==> config.mk <==
export PLATFORM = asap7
export DESIGN_NAME = axi_lite_regfile
export DESIGN_NICKNAME = d
export VERILOG_FILES = /design/src/rtl/axi_lite_pkg.sv /design/src/rtl/axi_lite_reg_decode.sv /design/src/rtl/axi_lite_regfile.sv
export SDC_FILE = /design/constraint.sdc
export NUM_CORES = 1
export LEC_CHECK = 0
export BUFFER_PORTS_ARGS = -buffer_cell BUFx2_ASAP7_75t_R
export CAP_MARGIN = 20
export CORE_ASPECT_RATIO = 0.75
export CORE_UTILIZATION = 30
export CORNER = BC
export CTS_CLUSTER_DIAMETER = 5
export DETAILED_ROUTE_END_ITERATION = 6
export SYNTH_ARGS = -nofsm -noshare
export SYNTH_HDL_FRONTEND = slang
export SYNTH_HIERARCHICAL = 1
export SYNTH_MINIMUM_KEEP_SIZE = 0
export SYNTH_SLANG_ARGS = --single-unit
==> constraint.sdc <==
# times in ps, capacitances in fF
create_clock -name clk -period 290 [get_ports clk]
set_input_delay 29 -clock clk [delete_from_list [all_inputs] [get_ports clk]]
set_output_delay 29 -clock clk [all_outputs]
set_load 1 [all_outputs]
==> src/rtl/axi_lite_pkg.sv <==
// Shared types, response codes and register offsets for the AXI-Lite register bank.
package axi_lite_pkg;

    localparam int DATA_W = 32;
    localparam int ADDR_W = 8;
    localparam int WIDX_W = ADDR_W - 2;

    typedef logic [DATA_W-1:0] data_t;
    typedef logic [ADDR_W-1:0] addr_t;
    typedef logic [1:0]        resp_t;
    typedef logic [WIDX_W-1:0] widx_t;

    localparam resp_t RESP_OKAY   = 2'b00;
    localparam resp_t RESP_SLVERR = 2'b10;

    localparam addr_t OFF_ID     = 8'h00;
    localparam addr_t OFF_STATUS = 8'h04;
    localparam addr_t OFF_IRQ    = 8'h08;
    localparam addr_t OFF_CTRL0  = 8'h0C;

    typedef enum logic       {W_IDLE, W_ACK}          wr_state_e;
    typedef enum logic [1:0] {R_IDLE, R_WAIT, R_DONE} rd_state_e;

    function automatic widx_t word_idx(input addr_t a);
        return a[ADDR_W-1:2];
    endfunction

endpackage

==> src/rtl/axi_lite_reg_decode.sv <==
// Combinational byte-address decode for one access direction (read or write).
module axi_lite_reg_decode
    import axi_lite_pkg::*;
#(
    parameter int NUM_CTRL = 4,
    parameter bit IS_WRITE = 1'b0
) (
    input  addr_t addr,
    output logic  hit_id,
    output logic  hit_status,
    output logic  hit_irq,
    output logic  hit_ctrl,
    output widx_t ctrl_idx,
    output logic  err
);

    widx_t widx;
    logic  aligned;

    always_comb begin
        widx       = word_idx(addr);
        aligned    = (addr[1:0] == 2'b00);
        hit_id     = aligned && (widx == word_idx(OFF_ID));
        hit_status = aligned && (widx == word_idx(OFF_STATUS));
        hit_irq    = aligned && (widx == word_idx(OFF_IRQ));
        ctrl_idx   = widx - word_idx(OFF_CTRL0);
        hit_ctrl   = aligned && (widx >= word_idx(OFF_CTRL0)) && (int'(ctrl_idx) < NUM_CTRL);
        // ID and STATUS are read-only, so a write to them is a decode error
        err        = !(hit_id || hit_status || hit_irq || hit_ctrl)
                   || (IS_WRITE && (hit_id || hit_status));
    end

endmodule

==> src/rtl/axi_lite_regfile.sv <==
// Register bank: ID/STATUS read-only, W1C IRQ word, NUM_CTRL RW control words,
// independent write and read FSMs with a configurable read latency.
module axi_lite_regfile
    import axi_lite_pkg::*;
#(
    parameter int    NUM_CTRL     = 4,
    parameter int    READ_LATENCY = 1,
    parameter data_t ID_VALUE     = 32'hA110_0001,
    parameter data_t CTRL_RESET   = 32'h0
) (
    input  logic                       clk,
    input  logic                       rst,
    input  data_t                      wdata,
    input  addr_t                      waddr,
    input  logic                       wvalid,
    output logic                       wready,
    output resp_t                      bresp,
    input  addr_t                      raddr,
    input  logic                       rready,
    output data_t                      rdata,
    output logic                       rvalid,
    output resp_t                      rresp,
    input  data_t                      hw_status,
    input  data_t                      hw_event,
    output logic [NUM_CTRL*DATA_W-1:0] ctrl_o,
    output logic [NUM_CTRL-1:0]        ctrl_wr,
    output logic                       irq_o
);

    localparam logic [2:0] CNT_INIT = 3'(READ_LATENCY - 1);

    wr_state_e w_state_q;
    rd_state_e r_state_q;
    logic [2:0] cnt_q;
    addr_t raddr_q;
    logic  wready_q, rvalid_q;
    resp_t bresp_q, rresp_q;
    data_t rdata_q;
    logic [NUM_CTRL-1:0] ctrl_wr_q, wr_sel;
    logic [NUM_CTRL-1:0][DATA_W-1:0] ctrl_q, ctrl_d;
    data_t irq_q, irq_d;

    logic  w_hit_id, w_hit_status, w_hit_irq, w_hit_ctrl, w_err;
    logic  r_hit_id, r_hit_status, r_hit_irq, r_hit_ctrl, r_err;
    widx_t w_idx, r_idx;
    logic  wr_fire, wr_ok;
    data_t rd_word;

    axi_lite_reg_decode #(.NUM_CTRL(NUM_CTRL), .IS_WRITE(1'b1)) u_wdec (
        .addr(waddr), .hit_id(w_hit_id), .hit_status(w_hit_status), .hit_irq(w_hit_irq),
        .hit_ctrl(w_hit_ctrl), .ctrl_idx(w_idx), .err(w_err)
    );

    axi_lite_reg_decode #(.NUM_CTRL(NUM_CTRL), .IS_WRITE(1'b0)) u_rdec (
        .addr(raddr_q), .hit_id(r_hit_id), .hit_status(r_hit_status), .hit_irq(r_hit_irq),
        .hit_ctrl(r_hit_ctrl), .ctrl_idx(r_idx), .err(r_err)
    );

    // wready still high means the master has not yet dropped the accepted request
    always_comb begin
        wr_fire = (w_state_q == W_IDLE) && wvalid && !wready_q;
        wr_ok   = wr_fire && !w_err;
        wr_sel  = '0;
        ctrl_d  = ctrl_q;
        for (int k = 0; k < NUM_CTRL; k++) begin
            if (wr_ok && w_hit_ctrl && (w_idx == WIDX_W'(k))) begin
                wr_sel[k] = 1'b1;
                ctrl_d[k] = wdata;
            end
        end
        irq_d = (irq_q & ~((wr_ok && w_hit_irq) ? wdata : '0)) | hw_event;
    end

    always_comb begin
        rd_word = '0;
        if (r_hit_id)          rd_word = ID_VALUE;
        else if (r_hit_status) rd_word = hw_status;
        else if (r_hit_irq)    rd_word = irq_q;
        else begin
            for (int k = 0; k < NUM_CTRL; k++)
                if (r_hit_ctrl && (r_idx == WIDX_W'(k))) rd_word = ctrl_q[k];
        end
    end

    always_ff @(posedge clk or negedge rst) begin
        if (!rst) begin
            ctrl_q <= {NUM_CTRL{CTRL_RESET}};
            irq_q  <= '0;
        end else begin
            ctrl_q <= ctrl_d;
            irq_q  <= irq_d;
        end
    end

    always_ff @(posedge clk or negedge rst) begin
        if (!rst) begin
            w_state_q <= W_IDLE;
            wready_q  <= 1'b0;
            bresp_q   <= RESP_OKAY;
            ctrl_wr_q <= '0;
        end else begin
            wready_q  <= 1'b0;
            ctrl_wr_q <= '0;
            case (w_state_q)
                W_IDLE: if (wr_fire) begin
                    bresp_q   <= w_err ? RESP_SLVERR : RESP_OKAY;
                    ctrl_wr_q <= wr_sel;
                    w_state_q <= W_ACK;
                end
                W_ACK: begin
                    wready_q  <= 1'b1;
                    w_state_q <= W_IDLE;
                end
                default: w_state_q <= W_IDLE;
            endcase
        end
    end

    // Capture happens on the edge leaving R_DONE so rvalid lands READ_LATENCY edges after the sample
    always_ff @(posedge clk or negedge rst) begin
        if (!rst) begin
            r_state_q <= R_IDLE;
            cnt_q     <= '0;
            raddr_q   <= '0;
            rvalid_q  <= 1'b0;
            rdata_q   <= '0;
            rresp_q   <= RESP_OKAY;
        end else begin
            rvalid_q <= 1'b0;
            case (r_state_q)
                R_IDLE: if (rready && !rvalid_q) begin
                    raddr_q   <= raddr;
                    cnt_q     <= CNT_INIT;
                    r_state_q <= (READ_LATENCY == 1) ? R_DONE : R_WAIT;
                end
                R_WAIT: begin
                    cnt_q <= cnt_q - 3'd1;
                    if (cnt_q == 3'd1) r_state_q <= R_DONE;
                end
                R_DONE: begin
                    rdata_q   <= r_err ? '0 : rd_word;
                    rresp_q   <= r_err ? RESP_SLVERR : RESP_OKAY;
                    rvalid_q  <= 1'b1;
                    r_state_q <= R_IDLE;
                end
                default: r_state_q <= R_IDLE;
            endcase
        end
    end

    assign wready  = wready_q;
    assign bresp   = bresp_q;
    assign rvalid  = rvalid_q;
    assign rdata   = rdata_q;
    assign rresp   = rresp_q;
    assign ctrl_wr = ctrl_wr_q;
    assign ctrl_o  = ctrl_q;
    assign irq_o   = |irq_q;

endmodule

==> flow_metrics.py, run 1 <==
metrics = {
    "logic_synthesis": {
        "ys_warn_count": 34,
        "netlist_area_um2": 164,
        "synthCells": 1186,
        "syn_avg_cell_area_um2": 0.138,
    },
    "timing": {
        "rsz0062_at_grt": "false",
        "hold_violations": 0,
        "max_slew_margin_pct": 56.3,
        "setup_viol": 0,
        "fin_skew_ps": 7.01,
        "timing.hold.ws_ps": 2.86,
        "fin_setup_tns_ps": 0,
        "fmax_mhz": 3500,
        "worst_pin_slew_ps": 140,
        "finalMaxSlewViolations": 0,
        "min_period_ps": 286,
        "fin_crit_sh_pct": 98.6,
    },
    "grt": {
        "grt_pass1_wl_mm": 7.76,
        "grt_overflow": 0,
        "grt_util_all_layers_pct": 9.76,
        "grt_max_degree": 47,
        "grt_pass1_vias": 13247,
    },
    "power": {
        "power.leakage_nw": 146,
        "power.total_w": 0.00339,
        "max-vdd-ir-drop_uv": 6710,
        "power_density_nw_per_um2": 14600,
    },
    "floorplan": {
        "die_area_um2": 646,
        "core-area_um2": 538,
        "row_count": 74,
        "die_h_um": 22.3,
        "die_w_um": 29.0,
        "start_util_pct": 30.5,
        "io_pins": 287,
    },
    "outcome": {
        "outcome": "complete, no violations",
    },
    "critical_path": {
        "cp-end-kind": "register",
        "reg2reg_to": "rdata[19]",
        "endpoint": "rdata[19]",
        "crit_start": "raddr_q[2]",
        "rr_worst_depth": 10,
        "r2r_slack_ps": 4,
        "r2r_start": "raddr_q[2]",
        "cp.required_ps": 339,
        "startpoint_type": "register",
        "path_class": "reg -> reg",
        "arrival_ps": 335,
        "cp_max_fo": 19,
    },
    "place": {
        "port_buffers": 284,
        "dp_hpwl_mm": 3.81,
        "routabilityCongestion": 0.563,
        "place_area_um2": 198,
        "dp_cells": 1840,
    },
    "cells_and_area": {
        "stdcell_count": 2163,
        "n_antenna_cell": 0,
        "most-common-layout-cells": "BUFx2 (538), DFFASRHQNx1 (210), TIEHIx1 (210)",
        "nNetsFinal": 2063,
        "stdcell_area_um2": 232,
        "final_common_cell": "BUFx2",
        "nFillCells": 2741,
        "areaGrowthSynthToFinish_pct": 41.2,
        "drive_gt1_share_pct": 44.4,
    },
    "detailed_routing": {
        "num_vias": 14441,
        "wl_per_cell_um": 2.46,
        "drc": 0,
        "drtIter0Drc": 336,
        "postRouteAntennaNets": 0,
        "wirelength_mm": 5.33,
        "vias_per_cell": 6.68,
        "dr.pass1.iters": 4,
    },
    "cts": {
        "clock-sinks": 210,
        "ctsHtreeMaxLevel": 2,
        "numCtsBuffers": 38,
        "cts-root-buf": "BUFx8",
        "clk_pin_slew_ps": 9,
        "clockBufferDepth": 3,
        "post-cts-setup-buffers": 0,
        "clock_latency_ps": 71,
        "cts_tree": "built",
    },
    "worst_hold_path": {
        "hp-start": "hw_status[28]",
        "hold_path_class": "in -> reg",
    },
    "run": {
        "maxCapViolations": 0,
    },
}
[final cells by class]
type | instances | area, µm² | area share [%]
clock buffers | 46 | 12.8 | 5.51
clock inverters | 24 | 2.96 | 1.28
inverters | 215 | 9.52 | 4.11
multi-input cells | 684 | 67.8 | 29.2
flip-flops and latches | 210 | 79.6 | 34.3
well taps | 186 | 5.42 | 2.34
tie cells | 212 | 9.27 | 4.00
repair buffers | 586 | 44.5 | 19.2
[through the flow]
stage                     setup slack, ps  util (%)
final                                4.19      43.1
after global routing                0.619      43.1
after CTS                            3.77      43.0
after detailed placement             10.6      36.7
after global placement               12.4      36.7
after floorplan                      5.74         -
[routing by layer]
metal	up-vias	GRT usage (%)	routed length, µm
M1	5164	-	-
M6	0	0	0
M4	214	2.97	676
M5	0	2.52	195
M3	1154	18.2	2390
M7	-	0	0
M2	7909	24.3	2070
[where the power goes]
group	switching [W]	internal (W)	leakage, nW
Clock	0.000688	0.00129	14.6
Sequential	0.00000897	0.000842	25.1
Combinational	0.000313	0.000248	107
[timing repair]
action | 4_1_cts | 5_1_grt
hold buffers | 253 | 0
endpoints found under the hold margin | 240 | 0
setup endpoints to repair | 0 | 11
resized for setup | 0 | 4
[critical path, stage by stage (launching register included)]
cell,delay (ps)
DFFASRHQNx1,44
INVx1,11
AO21x2,22
OR3x1,27
XNOR2x1,20
OR3x1,24
OR4x1,27
BUFx5,23
OR3x1,23
OA211x2,26
OAI22x1,10
[flip-flops by register name (all words and copies together) (netlist names), 4 cells and up]
name and count:
ctrl_o 128, ctrl_wr 4, irq_q 32, raddr_q 8, rdata 32
[how the worst min path moves through the flow]
stage | cells after the start | endpoint | slack, ps
after CTS | 5 | irq_q[21] | 0.01
after global routing | 5 | irq_q[21] | 0.04
final | 5 | rdata[28] | 3
after global placement | 1 | rdata[27] | 38
after detailed placement | 1 | rdata[4] | 38
after floorplan | 0 | bresp[1] | 12
(Power assumes the default switching activity.)
==> run 2: changes to the inputs <==
- CORE_MARGIN: not set -> 1
- HOLD_SLACK_MARGIN: not set -> 6.0
==> run 2 against run 1 <==
  * Core utilization is 1.2 points higher
  * Total power is 0.51% higher
  * Final area is 2.9% higher
  * Routed wire length is 1.2% higher
  * First-iteration DRC count is 0.30% higher
  * Setup slack better by 0.79 ps
  * Sequential cell count stayed put
  * Global-route usage is 0.13 points higher
  * Register-to-register slack hardly changed
  * Clock-buffer cell count stayed put
  * Clock skew is 0.14 ps lower
  * Worst hold slack better by 6.6 ps
  * Critical endpoint unchanged
  * Largest power group unchanged
==> flow_metrics.py, run 2 (synthesis gave the netlist of run 1 again) <==
metrics = {
    "cts": {
        "clockBufferDepth": 3,
        "clock-sinks": 210,
        "cts-root-buf": "BUFx8",
        "cts_tree": "built",
        "ctsHtreeMaxLevel": 2,
        "clk_pin_slew_ps": 9,
        "numCtsBuffers": 38,
        "post-cts-setup-buffers": 0,
        "clock_latency_ps": 71,
    },
    "power": {
        "power_density_nw_per_um2": 14300,
        "power.leakage_nw": 152,
        "power.total_w": 0.00341,
        "max-vdd-ir-drop_uv": 6760,
    },
    "timing": {
        "rsz0062_at_grt": "false",
        "max_slew_margin_pct": 55.6,
        "min_period_ps": 285,
        "worst_pin_slew_ps": 142,
        "fin_skew_ps": 6.87,
        "fin_setup_tns_ps": 0,
        "setup_viol": 0,
        "hold_violations": 0,
        "timing.hold.ws_ps": 9.46,
        "finalMaxSlewViolations": 0,
        "fin_crit_sh_pct": 98.3,
        "fmax_mhz": 3510,
    },
    "detailed_routing": {
        "wirelength_mm": 5.40,
        "vias_per_cell": 6.55,
        "num_vias": 14774,
        "dr.pass1.iters": 4,
        "wl_per_cell_um": 2.39,
        "drtIter0Drc": 337,
        "postRouteAntennaNets": 0,
        "drc": 0,
    },
    "critical_path": {
        "cp_max_fo": 19,
        "cpMaxStageDelayCell": "DFFASRHQNx1",
        "slowest_delay_ps": 43,
        "crit_top_cell": "OR3x1",
        "cp.required_ps": 339,
        "reg2reg_to": "rdata[19]",
        "r2r_slack_ps": 5,
        "cp_cell_sequence": "INVx1, AO21x2, OR3x1, XNOR2x1, OR3x1, OR4x1, BUFx5, OR3x1, OA211x2, OAI22x1",
        "worstPathBufferInverterCount": 2,
        "rr_worst_depth": 10,
        "startpoint_type": "register",
        "arrival_ps": 334,
        "r2r_start": "raddr_q[2]",
        "path_class": "reg -> reg",
        "crit_family": "simple AND/OR/NAND/NOR gates",
        "cp-end-kind": "register",
    },
    "worst_hold_path": {
        "holdPathStages": 5,
        "min_delay_worst_endpoint": "irq_q[25]",
        "hp-start": "hw_event[25]",
        "hold_path_class": "in -> reg",
    },
    "cells_and_area": {
        "most-common-layout-cells": "BUFx2 (629), DFFASRHQNx1 (210), TIEHIx1 (210)",
        "nNetsFinal": 2154,
        "n_antenna_cell": 0,
        "areaGrowthSynthToFinish_pct": 45.3,
        "largest_register_ffs": 128,
        "stdcell_count": 2254,
        "nFillCells": 2726,
        "fin_util_pct": 44.3,
        "drive_gt1_share_pct": 46.9,
        "final_common_cell": "BUFx2",
    },
    "grt": {
        "grt_pass1_wl_mm": 7.90,
        "grt_max_degree": 47,
        "grt_overflow": 0,
        "grt_use_m2_pct": 24.5,
        "grt_pass1_vias": 13731,
        "grt_util_all_layers_pct": 9.89,
        "grt.m4_usage_pct": 2.87,
        "use_m3_pct": 18.8,
        "grt-busiest-layer": "M2",
    },
    "floorplan": {
        "die_h_um": 22.3,
        "start_util_pct": 30.5,
        "core-area_um2": 538,
        "die_w_um": 29.0,
        "row_count": 74,
        "io_pins": 287,
        "die_area_um2": 646,
    },
    "place": {
        "port_buffers": 284,
        "dp_cells": 1840,
        "routabilityCongestion": 0.563,
        "dp_hpwl_mm": 3.81,
    },
    "outcome": {
        "outcome": "complete, no violations",
    },
    "run": {
        "maxCapViolations": 0,
    },
}
==> run 2: power by group <==
part,internal [W],switching [W]
logic,0.000261,0.000316
clock network,0.00129,0.000688
registers,0.000843,0.00000893
==> run 2: worst reg2reg max path: stages (launching register included) <==
cell         delay [ps]
DFFASRHQNx1          43
INVx1                11
AO21x2               22
OR3x1                27
XNOR2x1              20
OR3x1                24
OR4x1                27
BUFx5                24
OR3x1                28
OA211x2              26
OAI22x1              10
==> run 2: per-stage QoR <==
step,setup slack [ps],area (µm²)
floorplan,5.74,173
global placement,12.4,198
detailed placement,10.6,198
CTS,3.77,238
global route,0.803,238
finish,4.98,238
==> run 2: worst max path at each step <==
stage | from | to | slack, ps | depth (start not counted)
2_1_floorplan | raddr_q[2] | rdata[12] | 6 | 11
3_3_place_gp | raddr_q[4] | rdata[13] | 12 | 10
3_5_place_dp | raddr_q[2] | rdata[13] | 11 | 10
4_1_cts | raddr_q[2] | rdata[19] | 4 | 10
5_1_grt | raddr_q[2] | rdata[19] | 0.8 | 10
6_report | raddr_q[2] | rdata[19] | 5 | 10
==> run 2: layout make-up <==
class	count	area (µm²)	share of cell area (%)
Clock inverter	24	2.96	1.24
Multi-Input combinational cell	684	67.8	28.4
Sequential cell	210	79.6	33.4
Tie cell	212	9.27	3.89
Clock buffer	46	12.8	5.36
Timing Repair Buffer	677	51.2	21.5
Inverter	215	9.52	3.99
Tap cell	186	5.42	2.27
==> run 2: timing repair <==
action | CTS | global route
hold endpoints to repair | 240 | 1
resized for setup | 0 | 4
setup endpoints to repair | 0 | 10
hold buffers | 343 | 1
==> run 2: layer usage <==
layer | wire [µm] | share of wire [%] | vias to the layer above
M1 | - | - | 5346
M2 | 2080 | 39 | 8020
M3 | 2440 | 45 | 1191
M4 | 678 | 13 | 217
M5 | 192 | 3.6 | 0
M6 | 0 | 0 | 0
M7 | 0 | 0 | -
